### src/rtl/la_ioremap.sv
// la_ioremap: runtime-programmable pad<->core channel remapper.
// Each pad has a (sel, en) table entry. A table write holds the target pad at
// high-Z for GUARD cycles before the new route commits, so the pad never
// glitches between the old and the new channel.
module la_ioremap #(
    parameter  int N     = 8,
    parameter  int GUARD = 4,
    localparam int SELW  = $clog2(N)
) (
    input  logic            clk,
    input  logic            rst,
    input  logic            cfg_valid,
    output logic            cfg_ready,
    input  logic [SELW-1:0] cfg_pad,
    input  logic [SELW-1:0] cfg_sel,
    input  logic            cfg_en,
    output logic            cfg_err,
    output logic            busy,
    input  logic [N-1:0]    core_out,
    input  logic [N-1:0]    core_oe,
    output logic [N-1:0]    core_in,
    output logic [N-1:0]    pad_out,
    output logic [N-1:0]    pad_oe,
    input  logic [N-1:0]    pad_in
);
    localparam int CW = $clog2(GUARD + 1);

    typedef enum logic {S_IDLE, S_GUARD} state_t;

    state_t                 state_q, state_d;
    logic [CW-1:0]          cnt_q, cnt_d;
    logic [SELW-1:0]        pend_pad_q, pend_pad_d;
    logic [SELW-1:0]        pend_sel_q, pend_sel_d;
    logic                   pend_en_q, pend_en_d;
    logic [N-1:0][SELW-1:0] sel_q, sel_d;
    logic [N-1:0]           en_q, en_d;
    logic                   err_evt_q, err_evt_d;
    logic                   cfg_err_q, cfg_err_d;
    logic [N-1:0]           pad_out_q, pad_out_d;
    logic [N-1:0]           pad_oe_q, pad_oe_d;
    logic [N-1:0]           core_in_q, core_in_d;
    logic [N-1:0]           mask;
    logic                   hs;
    logic                   req_ok;

    // The config port is closed while resetting so nothing is accepted then.
    assign cfg_ready = (state_q == S_IDLE) && !rst;
    assign busy      = (state_q == S_GUARD) && !rst;
    assign hs        = cfg_valid && cfg_ready;
    assign req_ok    = (32'(cfg_pad) < 32'(N)) && (32'(cfg_sel) < 32'(N));

    // Config FSM: accept/reject requests, count down the guard, commit the entry.
    always_comb begin
        state_d    = state_q;
        cnt_d      = cnt_q;
        pend_pad_d = pend_pad_q;
        pend_sel_d = pend_sel_q;
        pend_en_d  = pend_en_q;
        sel_d      = sel_q;
        en_d       = en_q;
        err_evt_d  = 1'b0;
        // Error is flagged one stage later so it lines up with the other registered outputs.
        cfg_err_d  = err_evt_q;
        case (state_q)
            S_IDLE: begin
                if (hs) begin
                    if (req_ok) begin
                        pend_pad_d = cfg_pad;
                        pend_sel_d = cfg_sel;
                        pend_en_d  = cfg_en;
                        cnt_d      = CW'(GUARD - 1);
                        state_d    = S_GUARD;
                    end else begin
                        err_evt_d = 1'b1;
                    end
                end
            end
            S_GUARD: begin
                if (cnt_q != '0) begin
                    cnt_d = cnt_q - CW'(1);
                end else begin
                    sel_d[pend_pad_q] = pend_sel_q;
                    en_d[pend_pad_q]  = pend_en_q;
                    state_d           = S_IDLE;
                end
            end
            default: state_d = S_IDLE;
        endcase
    end

    // Only the pad being rewritten is parked during the guard window.
    always_comb begin
        mask = '0;
        if (state_q == S_GUARD) mask[pend_pad_q] = 1'b1;
    end

    // Routing: pads pick their channel; each channel takes the lowest live pad.
    always_comb begin
        pad_out_d = '0;
        pad_oe_d  = '0;
        core_in_d = '0;
        for (int p = 0; p < N; p++) begin
            pad_out_d[p] = (en_q[p] && !mask[p]) ? core_out[sel_q[p]] : 1'b0;
            pad_oe_d[p]  = (en_q[p] && !mask[p]) ? core_oe[sel_q[p]]  : 1'b0;
        end
        for (int c = 0; c < N; c++) begin
            // Walk downward so the lowest matching pad is the last writer.
            for (int p = N - 1; p >= 0; p--) begin
                if (en_q[p] && !mask[p] && (sel_q[p] == SELW'(c))) core_in_d[c] = pad_in[p];
            end
        end
    end

    // State and output registers; reset restores the identity alias.
    always_ff @(posedge clk) begin
        if (rst) begin
            state_q    <= S_IDLE;
            cnt_q      <= '0;
            pend_pad_q <= '0;
            pend_sel_q <= '0;
            pend_en_q  <= 1'b0;
            en_q       <= '1;
            for (int p = 0; p < N; p++) sel_q[p] <= SELW'(p);
            err_evt_q  <= 1'b0;
            cfg_err_q  <= 1'b0;
            pad_out_q  <= '0;
            pad_oe_q   <= '0;
            core_in_q  <= '0;
        end else begin
            state_q    <= state_d;
            cnt_q      <= cnt_d;
            pend_pad_q <= pend_pad_d;
            pend_sel_q <= pend_sel_d;
            pend_en_q  <= pend_en_d;
            sel_q      <= sel_d;
            en_q       <= en_d;
            err_evt_q  <= err_evt_d;
            cfg_err_q  <= cfg_err_d;
            pad_out_q  <= pad_out_d;
            pad_oe_q   <= pad_oe_d;
            core_in_q  <= core_in_d;
        end
    end

    assign cfg_err = cfg_err_q;
    assign pad_out = pad_out_q;
    assign pad_oe  = pad_oe_q;
    assign core_in = core_in_q;

endmodule

### config.mk
export PLATFORM = asap7
export DESIGN_NAME = la_ioremap
export DESIGN_NICKNAME = d
export VERILOG_FILES = /design/src/rtl/la_ioremap.sv
export SDC_FILE = /design/constraint.sdc
export NUM_CORES = 1
export LEC_CHECK = 0
export ABC_AREA = 1
export BUFFER_PORTS_ARGS = -buffer_cell BUFx3_ASAP7_75t_R
export CAP_MARGIN = 20
export CORE_MARGIN = 1.2
export CORE_UTILIZATION = 60
export CORNER = WC
export DETAILED_ROUTE_END_ITERATION = 16
export PLACE_DENSITY = 0.87
export SLEW_MARGIN = 25
export SYNTH_ARGS = -nofsm -noshare
export SYNTH_HDL_FRONTEND = slang
export SYNTH_SLANG_ARGS = --single-unit
### constraint.sdc
# times in ps, capacitances in fF
create_clock -name clk -period 429 [get_ports clk]
set_input_delay 0 -clock clk [delete_from_list [all_inputs] [get_ports clk]]
set_output_delay 0 -clock clk [all_outputs]
set_load 0.5 [all_outputs]
After elaboration in Yosys (flattened, before gate mapping)
Index checks and enable logic that the tools add are counted.
{"block": "word_totals", "regBits": 67, "latchBits": 0, "ram_bits": 0, "rom_bits": 0, "inputBits": 34, "output_inout_bits": 27, "elab_cells": 324, "n_memories": 0}
{"block": "op_classes", "n_addsub": 1, "mul": 0, "n_div": 0, "n_lt_le_gt_ge": 10, "eq_ne": 58, "n_shift": 0, "n_mux": 109, "n_bitwise": 10, "reduce_logical": 105}
{"op": "3-bit equality test (second input constant)", "count": 32}
{"op": "1-bit 2-to-1 mux", "count": 83}
{"op": "1-bit logical AND", "count": 76}
{"op": "1-bit binary-select mux with 3-bit select", "count": 16}
{"op": "3-bit by 2-bit equality test with 1-bit output (second input constant)", "count": 16}
{"op": "3-bit by 4-bit < comparator with 1-bit output (second input constant)", "count": 9}
{"op": "24-bit bitwise mux", "count": 1}
{"op": "3-bit by 1-bit equality test with 1-bit output (second input constant)", "count": 8}
{"op": "3-bit logical NOT", "count": 8}
{"op": "2-bit OR reduction", "count": 8}
{"op": "1-bit NOT", "count": 10}
{"op": "3-bit demux with 3-bit select", "count": 1}
{"op": "1-bit logical NOT", "count": 9}
{"op": "3-bit 2-to-1 mux", "count": 3}
{"op": "8-bit bitwise mux", "count": 1}
{"op": "8-bit 2-to-1 mux", "count": 1}
{"op": "3-bit one-hot mux with 2 select lines", "count": 1}
{"op": "2-bit AND reduction", "count": 3}
{"op": "1-bit demux with 3-bit select", "count": 1}
{"op": "3-bit by 1-bit greater-or-equal comparator with 1-bit output (second input constant)", "count": 1}
{"op": "3-bit nonzero test", "count": 1}
{"op": "3-bit by 1-bit subtractor with 3-bit output (second input constant)", "count": 1}
{"op": "2-bit by 1-bit inequality test with 1-bit output (second input constant)", "count": 1}
{"op": "2-bit inequality test (second input constant)", "count": 1}
{"op": "1-bit one-hot mux with 2 select lines", "count": 1}

Depth between registers and ports, before layout
Gate-level depths: netlist (run 1).
{"block": "logic_depth", "word_depth": 16, "depth_mapped": 11, "mapped_depth_nobuf": 10}

Worst setup path before layout (run 1)
OpenSTA, ideal clock, no wires.
{"block": "synth_timing", "path_kind": "reg-to-reg", "start": "reg pend_pad_q[1]", "end": "reg core_in_q[4], in the netlist core_in[4]", "setup_time_ps": 30.0, "arrival_ps": 368.9, "required_ps": 399.0, "path_slack_ps": 30.1, "stages_incl_launch_ff": 12, "path_buffers": 1, "synth_period_minus_slack_ps": 398.9, "path_cell_list": "DFFHQNx1 INVx1 NOR2x1 AOI21x1 BUFx12f NAND2x2 NOR2x1 AOI21x1 NAND2x1 AOI21x1 OAI21x1 AOI21x1"}
{"block": "synth_between", "elab_chain_len": 16, "word_cells_on_any_way": 38, "classes_between": "2 x order compare; 11 x mux; 25 x reduce/logical"}
{"item": "from (decl)", "line_no": "32", "source": "logic [SELW-1:0] pend_pad_q, pend_pad_d;"}
{"item": "from (signal assigned)", "line_no": "132", "source": "pend_pad_q <= pend_pad_d;"}
{"item": "3-bit by 4-bit < comparator with 1-bit output (not written as such) / 3-bit by 1-bit greater-or-equal comparator with 1-bit output (equally long branches)", "line_no": "94", "source": "if (state_q == S_GUARD) mask[pend_pad_q] = 1'b1;"}
{"item": "1-bit logical AND (not written as such)", "line_no": "94"}
{"item": "1-bit 2-to-1 mux (not written as such)", "line_no": "94"}
{"item": "1-bit demux with 3-bit select (*)", "line_no": "94"}
{"item": "8-bit 2-to-1 mux (*)", "line_no": "94"}
{"item": "1-bit logical NOT", "line_no": "109", "source": "if (en_q[p] && !mask[p] && (sel_q[p] == SELW'(c))) core_in_d[c] = pad_in[p];"}
{"item": "1-bit logical AND (2 in a row)", "line_no": "109"}
{"item": "1-bit 2-to-1 mux (7 in a row)", "line_no": "109"}
{"item": "1-bit 2-to-1 mux (*)", "line_no": "109"}
{"item": "to (signal assigned)", "line_no": "141", "source": "core_in_q <= core_in_d;"}
{"item": "to (decl)", "line_no": "41", "source": "logic [N-1:0] core_in_q, core_in_d;"}
Mark *: on every way between the ends. The rest lies on a longest branch, timed or not.
A chain may end at the register's enable or synchronous reset.

Worst setup path after layout (run 1)
{"block": "layout_timing", "start": "reg pend_pad_q[2]", "end": "reg core_in_q[2], in the netlist core_in[2]"}
Same word-level chain as after synthesis.

==> run metrics, run 1 <==
status=finished, final reports clean; io pins=61; r2r setup slk=7 ps; via count=6,812; Hold Path End=core_in[7]; die span in y=13.9 microns; GR Overflow Total=0; final slew viol count=0; first-pass iteration count of the detailed router=4; Final min period=422 ps; routed wire length per instance=2.04 microns; Critical Path AT=495 ps; Post-DP Area=85.5 sq um; share of the synthesized area in the top cell type=24.5%; Async S/R FF share, synth=0%; Req. time, crit path=502 ps; Tightest Pin Transition=224 ps; # clock sinks=67; fillers=620; Critical R2R Launch=pend_pad_q[2]; final cell utilization of the core=70.8%; crit share post-route=98.5%; cell taking the most area after synthesis=DFFHQNx1; post-synthesis register bit count=67; synthesized area=79.6 sq um; Post-Syn Area per Cell=0.108 sq um; post-route design area=91.9 sq um; Die W=13.9 microns; pin count of the biggest net entering global routing=46; top-count cell post-synth=INVx1; LEAKAGE=1270 nW; CTS Buf Count=9; fin worst setup slack=6.52 ps; Clock Path Buffers=2; die area=194 sq um; Post-synth top flop=DFFHQNx1; Final nets=874; gpl congestion=0.639; hold crit path type=in2reg; CP max FO=8; Core Area=130 sq um; Syn Nets=769; CTS H-Tree Depth=3; maximum VDD drop=0.00257 V; DP HPWL=1.49 mm; Pwr Density=3990 nW/um^2; DRC=0; latest clock arrival within the worst-skew pair=94 ps; Port Buf Inserts=59; synth unique cells=38; number of DRC markers in iteration 0=168; crit path max-delay cell type=DFFHQNx1; clock skew=6.68 ps; CTS root buffer=BUFx4; Reg clk slew, reported paths=36 ps; Overall Power=0.367 mW; vias in the first global route=6,279; share of layout cells above drive strength 1=27.1%; crit end category=register; TritonCTS clock tree=built; R2R Path End=core_in[2]; Antenna Cells=0; CP cell instances=INVx2 > NOR2x1 > AO21x2 > INVx2 > AND3x1 > NAND2x1 > AND2x2 > OAI21x1 > AOI21x1; Fin. Hold Viols=0; top cells by area, synth=DFFHQNx1, NOR2x1, AO21x1, OAI21x1, AND3x1; MaxCap Viol Count=0; CP peak stage delay=117 ps; row cnt=42; unrepaired setup endpoints after global routing=true; post-synthesis sequential area ratio=24.5%; cell family with most CP delay=simple AND/OR/NAND/NOR gates; crit path kind=reg2reg; first-pass GRT wire length=2.92 mm; Synth Instances=735; crit path buf inv count=2; overall global routing resource usage=11.8%; critical path launch point type=register; R2R depth=9; Top cell by count, worst path=INVx2; Area Overhead vs Synth=15.4%; commonest cells in the netlist=INVx1, NOR2x1, AO21x1, DFFHQNx1, AND3x1; Fmax achieved=2.37 GHz; Synth Warn #=1; hold depth=5; total wire length=1.89 mm; headroom to the max-slew limit=30.0%; Initial Util=61.3%; hold path start=pad_in[1]; Routed Antenna Nets=0; Via density=7.34; dpl ws=-8.39 ps; Final setup violation count=0
==> power by group <==
part           switching [mW]  internal [mW]
Clock                  0.0565         0.0768
Combinational          0.0392         0.0359
Sequential            0.00465          0.152
Total                   0.100          0.265
==> how the worst max path moves through the flow <==
stage	from	end	cells past startpoint
finish	pend_pad_q[2]	core_in[2]	9
detailed placement	pend_pad_q[1]	core_in[4]	11
global route	pend_pad_q[2]	core_in[0]	8
floorplan	pend_pad_q[1]	core_in[4]	11
CTS	pend_pad_q[2]	core_in[0]	9
global placement	pend_pad_q[1]	core_in[4]	11
==> worst min-delay path, stage by stage <==
cell and delay, ps:
BUFx2 19, BUFx3 23, OR4x1 24, OAI21x1 13
AOI21x1 16
==> routing by layer <==
layer / GRT usage, % / wire length [microns]
M4: 3.33 / 235
M2: 24.4 / 607
M3: 25.4 / 964
M7: 0 / 0
M5: 4.00 / 82
M6: 0 / 0
==> state kept, by name, summed over array words and instances, names as in the netlist, 3 cells and up <==
name        flops
cnt_q           3
pend_pad_q      3
en_q            8
pad_oe          8
sel_q          24
pad_out         8
pend_sel_q      3
core_in         8
==> what timing repair did <==
item | 4_1_cts | 5_1_grt
pin swaps | 1 | 5
hold buffers | 38 | 1
hold endpoints to repair | 27 | 1
gates resized for setup | 2 | 7
setup buffers | 4 | 8
endpoints found under the setup margin | 8 | 8
==> placed cells by master, fill, tap and decap left out, types with 10 or more instances in the layout <==
master / instances
NAND2x1: 43
AO21x1: 76
OAI21x1: 55
NOR2x1: 82
NOR3x1: 11
AOI22x1: 10
DFFHQNx1: 67
INVx1: 109
OR3x1: 42
OA21x2: 12
OA211x2: 14
AND2x2: 23
AND3x1: 62
BUFx3: 64
BUFx2: 72
AOI21x1: 29
==> layout make-up <==
type / instances / area [sq um] / area share [%]
clock buffer: 12 / 2.00 / 2.17
clock inverter: 3 / 0.277 / 0.302
inverter: 116 / 5.29 / 5.76
multi-input combinational: 504 / 50.7 / 55.2
sequential: 67 / 19.5 / 21.3
tap: 84 / 2.45 / 2.67
tie: 1 / 0.0437 / 0.0476
timing repair buffer: 141 / 11.5 / 12.6
==> stage by stage <==
step                      TNS, ps  cells  hold slack (ps)
after detailed placement    -35.8    863             36.5
after floorplan                 0    735             12.7
final                           0    928             5.41
after global routing        -18.7    928             1.67
after global placement          0    863             36.1
after CTS                       0    920             2.81
==> cell families (layout without fill, tap and decap cells) <==
logic type / count (synthesis) / after routing / synth area share, %
and+or+nand+nor: 293 / 293 / 34.6
AOI/OAI and AO/OA: 211 / 211 / 28.7
buffers and inverters: 163 / 272 / 12.0
DFF: 67 / 67 / 24.5
other: 1 / 1 / 0.0549
Note: power is estimated with default switching activity, not from simulation.
==> inputs of run 2 (changes only) <==
- CORE_UTILIZATION: 60 -> 62
- CTS_BUF_LIST: default -> BUFx4_ASAP7_75t_R BUFx8_ASAP7_75t_R
- CTS_CLUSTER_SIZE: default -> 28
- PLACE_DENSITY: 0.87 -> 0.9
==> run 2 against run 1 <==
Effect of this change:
- non-clock buffer count is 4 higher
- via count is 1.5% higher
- sequential share of layout area is 0.064 points higher
- utilization is 2.5 points higher
- fmax is 1.1% lower
- critical endpoint is now core_in[0]
- hold slack worse by 0.91 ps
- first-iteration DRC count is 12% lower
- highest routed layer is now M6
- register-to-register slack worse by 5 ps
- critical path depth is 2 higher
==> run metrics, run 2 (synthesis results as in run 1) <==
status=finished, final reports clean (unchanged); vias in the first global route=6,314 (was 6,279); Final nets=878 (was 874); DP HPWL=1.50 mm (was 1.49 mm); DRC=0 (unchanged); final cell utilization of the core=73.3% (was 70.8%); Core Area=125 sq um (was 130 sq um); Fin. Hold Viols=0 (unchanged); total wire length=1.90 mm (was 1.89 mm); io pins=61 (unchanged); Port Buf Inserts=59 (unchanged); LEAKAGE=1270 nW (about the same); Pwr Density=3650 nW/um^2 (was 3990 nW/um^2); unrepaired setup endpoints after global routing=true (unchanged); Area Overhead vs Synth=15.0% (was 15.4%); Initial Util=63.7% (was 61.3%); Final setup violation count=0 (unchanged); Critical Path AT=495 ps (about the same); routed wire length per instance=2.04 microns (about the same); number of DRC markers in iteration 0=148 (was 168); crit share post-route=99.6% (was 98.5%); Reg clk slew, reported paths=34 ps (was 36 ps); WL M2=599 microns (was 607 microns); first-pass iteration count of the detailed router=4 (unchanged); wire length on M4=237 microns (was 235 microns); Fmax achieved=2.34 GHz (was 2.37 GHz); Clock Path Buffers=2 (unchanged); share of layout cells above drive strength 1=27.7% (was 27.1%); most common cell after layout, fill and taps aside=INVx1 (unchanged); latest clock arrival within the worst-skew pair=95 ps (was 94 ps); die span in y=13.7 microns (was 13.9 microns); fin worst setup slack=1.81 ps (was 6.52 ps); GR Overflow Total=0 (unchanged); die area=189 sq um (was 194 sq um); MaxCap Viol Count=0 (unchanged); Largest register FFs=24 (unchanged); pin count of the biggest net entering global routing=46 (unchanged); Tightest Pin Transition=223 ps (was 224 ps); Via density=7.43 (was 7.34); final slew viol count=0 (unchanged); CTS H-Tree Depth=3 (unchanged); dpl ws=-6.36 ps (was -8.39 ps); headroom to the max-slew limit=30.4% (was 30.0%); hold crit path type=in2reg (unchanged); overall global routing resource usage=12.0% (was 11.8%); via count=6,916 (was 6,812); Final min period=427 ps (was 422 ps); Antenna Cells=0 (unchanged); maximum VDD drop=0.00245 V (was 0.00257 V); CTS root buffer=BUFx4 (unchanged); CTS Buf Count=9 (unchanged); TritonCTS clock tree=built (unchanged); CP max FO=9 (was 8); Die W=13.7 microns (was 13.9 microns); crit path kind=reg2reg (unchanged); # clock sinks=67 (unchanged); row cnt=41 (was 42); fillers=602 (was 620); critical path launch point type=register (unchanged); M3 wire length=964 microns (unchanged); register with the most flip-flops=sel_q (unchanged); commonest cells after routing, fill and taps aside=INVx1, NOR2x1, AO21x1 (unchanged); Routed Antenna Nets=0 (unchanged); clock skew=7.31 ps (was 6.68 ps); first-pass GRT wire length=2.96 mm (was 2.92 mm); gpl congestion=0.641 (was 0.639); Req. time, crit path=497 ps (was 502 ps); crit end category=register (unchanged)
run 2: cell types whose count changed in the layout (fill, tap and decap cells not counted), moves of 2 or more:
cell / delta
BUFx24: -2
BUFx3: +5
BUFx8: +2
INVx5: -2
run 2: per-layer routing:
metal  global-route usage, %  vias up  part of all wire (%)
M6                         0        0                 0.053
M1                         -     2658                     -
M2                      25.4     3541                    32
M5                      4.06        2                   4.9
M4                      2.82      115                    13
M3                      25.9      600                    51
M7                         0        -                     0
run 2: metrics by stage:
stage               cells  total power, mW  instance area (sq um)  setup TNS, ps  hold slack [ps]
finish                931            0.335                   91.6              0             4.50
global route          931            0.343                   91.6          -32.8            0.789
CTS                   921            0.332                   90.5              0            0.166
detailed placement    864            0.231                   85.7          -27.4             36.6
global placement      864            0.229                   85.7              0             36.2
floorplan             735            0.212                   79.6              0             12.7
run 2: final timing paths:
kind / startpoint / end / slack, ps / cells after the start
setup reg to reg: pend_pad_q[2] / core_in[0] / 2 / 11
setup / recovery: pend_pad_q[2] / core_in[0] / 2 / 11
hold reg to reg: en_q[0] / en_q[0] / 82 / 1
hold / removal: rst / cnt_q[0] / 5 / 3
run 2: final cells by class:
class                   count  area, sq um  area share [%]
well taps                  82         2.39            2.61
inverters                 116         5.29            5.78
clock inverters             4        0.292           0.318
flip-flops and latches     67         19.5            21.3
multi-input cells         504         50.7            55.4
tie cells                   1       0.0437          0.0478
clock buffers              12         1.37            1.50
repair buffers            145         11.9            13.0
run 2: what timing repair did:
| action | 4_1_cts | 5_1_grt |
|---|---|---|
| pin swaps | 4 | 7 |
| resized for setup | 3 | 8 |
| endpoints found under the setup margin | 8 | 7 |
| gates cloned | 0 | 0 |
| setup buffers | 5 | 10 |
| hold buffers | 36 | 0 |
| hold endpoints to repair | 20 | 0 |
run 2: power by group:
part / internal [mW] / total, mW / switching (mW)
Sequential: 0.152 / 0.157 / 0.00454
Combinational: 0.0360 / 0.0762 / 0.0391
Clock: 0.0477 / 0.101 / 0.0534
Total: 0.236 / 0.335 / 0.0970
run 2: critical path, cell delays in order, from the launching register on:
cell and delay (ps):
DFFHQNx1 103, BUFx3 42, INVx2 20, NAND2x1 21, OAI21x1 23, BUFx6f 38, NOR3x1 34, NOR2x1 30
OAI21x1 23, AOI21x1 24, OAI21x1 19, AOI21x1 18
==> inputs of run 3 (changes only) <==
- clock period: 429 -> 400 ps (I/O delays scaled with it)
==> run 3 against run 2 <==
Effect of this change:
- the flow now finishes with violations (negative setup slack)
- flip-flop and latch count unchanged
- non-clock buffer count up 19
- global-route usage up 0.54 points
- count of clock-buffer cells in the layout down 2
- via count up 1.4%
- critical path type unchanged
- largest cell class unchanged
- largest power group unchanged
==> run metrics, run 3 (synthesis results as in run 1) <==
io pins=61 (unchanged); CP max FO=4 (was 9); row cnt=41 (unchanged); violated checks=negative setup slack; crit share post-route=105% (was 99.6%); Flop pwr share=47.1% (was 47.0%); TritonCTS clock tree=built (unchanged); crit end category=register (unchanged); DP HPWL=1.54 mm (was 1.50 mm); die area=189 sq um (unchanged); Fmax achieved=2.38 GHz (was 2.34 GHz); die span in y=13.7 microns (unchanged); critical path launch point type=register (unchanged); headroom to the max-slew limit=56.2% (was 30.4%); Reg area=19.5 sq um (unchanged); LEAKAGE=1310 nW (was 1270 nW); routed wire length per instance=2.05 microns (was 2.04 microns); overall global routing resource usage=12.5% (was 12.0%); Reg clk slew, reported paths=35 ps (was 34 ps); DRC=0 (unchanged); CTS Buf Count=9 (unchanged); Comb pwr share=23.6% (was 22.8%); GR Overflow Total=0 (unchanged); Core Area=125 sq um (unchanged); Sw Ratio=30.5% (was 29.0%); unrepaired setup endpoints after global routing=true (unchanged); Net Switching=0.109 mW (was 0.0970 mW); first-pass iteration count of the detailed router=4 (unchanged); fin worst setup slack=-20.8 ps (was 1.81 ps); maximum VDD drop=0.00329 V (was 0.00245 V); Final min period=421 ps (was 427 ps); CTS H-Tree Depth=3 (unchanged); Tightest Pin Transition=140 ps (was 223 ps); Die W=13.7 microns (unchanged); Clock Path Buffers=2 (unchanged); Via density=7.38 (was 7.43); number of DRC markers in iteration 0=180 (was 148); Fin. Hold Viols=0 (unchanged); clock skew=6.26 ps (was 7.31 ps); total wire length=1.95 mm (was 1.90 mm); Clk network pwr share=29.3% (was 30.2%); register with the most flip-flops=sel_q (unchanged); most common cell after layout, fill and taps aside=INVx1 (unchanged); final slew viol count=0 (unchanged); Overall Power=0.357 mW (was 0.335 mW); pin count of the biggest net entering global routing=25 (was 46); Routed Antenna Nets=0 (unchanged); crit path kind=reg2reg (unchanged); share of layout cells above drive strength 1=29.5% (was 27.7%); Initial Util=63.7% (unchanged); Area Overhead vs Synth=17.1% (was 15.0%); Pwr Density=3830 nW/um^2 (was 3650 nW/um^2); # clock sinks=67 (unchanged); status=complete, but fails checks (was finished, final reports clean); commonest cells after routing, fill and taps aside=INVx1, BUFx2, NOR2x1 (was INVx1, NOR2x1, AO21x1); Final setup violation count=8 (was 0); multi-input logic area=50.8 sq um (was 50.7 sq um); via count=7,015 (was 6,916); Critical Path AT=494 ps (was 495 ps); Pint=0.247 mW (was 0.236 mW); latest clock arrival within the worst-skew pair=94 ps (was 95 ps); Req. time, crit path=473 ps (was 497 ps); Port Buf Inserts=59 (unchanged); Largest register FFs=24 (unchanged); hold crit path type=in2reg (unchanged); gpl congestion=0.635 (was 0.641); r2r setup slk=-21 ps (was 2 ps); vias in the first global route=6,700 (was 6,314); Antenna Cells=0 (unchanged); first-pass GRT wire length=3.10 mm (was 2.96 mm); fillers=576 (was 602); CTS root buffer=BUFx4 (unchanged); MaxCap Viol Count=0 (unchanged); Final nets=897 (was 878); Hold Slack=5.58 ps (was 4.50 ps)
## run 3: worst paths after layout
path                 start         end  cells after the start
max reg2reg  pend_pad_q[2]  core_in[7]                     11
min reg2reg        en_q[0]     en_q[0]                      1
max          pend_pad_q[2]  core_in[7]                     11
min              pad_in[1]  core_in[7]                      5
## run 3: critical path, cell delays in order (launching register included)
cell and delay (ps):
DFFHQNx1 107, BUFx6f 41, NOR2x2 22, INVx2 14, OAI21x1 39, BUFx6f 46, NOR3x1 20, OAI21x1 26
NAND2x1 18, AOI21x1 25, OAI21x1 20, AOI21x1 18
## run 3: cell type report
class	instances	area share (%)
Tie cell	1	0.0469
Timing Repair Buffer	164	14.6
Clock buffer	10	1.17
Sequential cell	67	21.0
Multi-Input combinational cell	504	54.5
Tap cell	82	2.56
Clock inverter	6	0.516
Inverter	116	5.68
## run 3: power by group through the flow
stage / sequential, mW / clock [mW] / combinational [mW]
after floorplan: 0.174 / 0 / 0.0531
after global placement: 0.174 / 0 / 0.0743
after detailed placement: 0.174 / 0 / 0.0757
after CTS: 0.168 / 0.105 / 0.0832
after global routing: 0.168 / 0.111 / 0.0875
final: 0.168 / 0.105 / 0.0844
## run 3: what timing repair did
action / 4_1_cts / 5_1_grt
cloned: 1 / 0
endpoints found under the setup margin: 8 / 9
hold endpoints to repair: 45 / 0
pin swaps: 9 / 7
setup buffers: 9 / 0
gates resized for setup: 8 / 2
hold buffers: 38 / 0
## run 3: metrics by stage
step,cells,area [sq um],TNS (ps),setup WS (ps),utilization (%)
5_1_grt,950,93.2,-207,-31.8,74.6
4_1_cts,950,93.1,-81.6,-15.5,74.5
3_3_place_gp,886,87.6,-79.3,-16.2,70.1
6_report,950,93.2,-122,-20.8,74.6
2_1_floorplan,735,79.6,0,1.13,-
3_5_place_dp,886,87.6,-151,-23.7,70.1
## run 3: routing by layer
metal  GRT usage (%)  vias to the layer above  wire length (microns)
M1                 -                     2695                      -
M2              25.2                     3598                    593
M3              27.8                      623                   1010
M4              3.48                       99                    255
M5              4.23                        0                     90
M6                 0                        0                      0
M7                 0                        -                      0
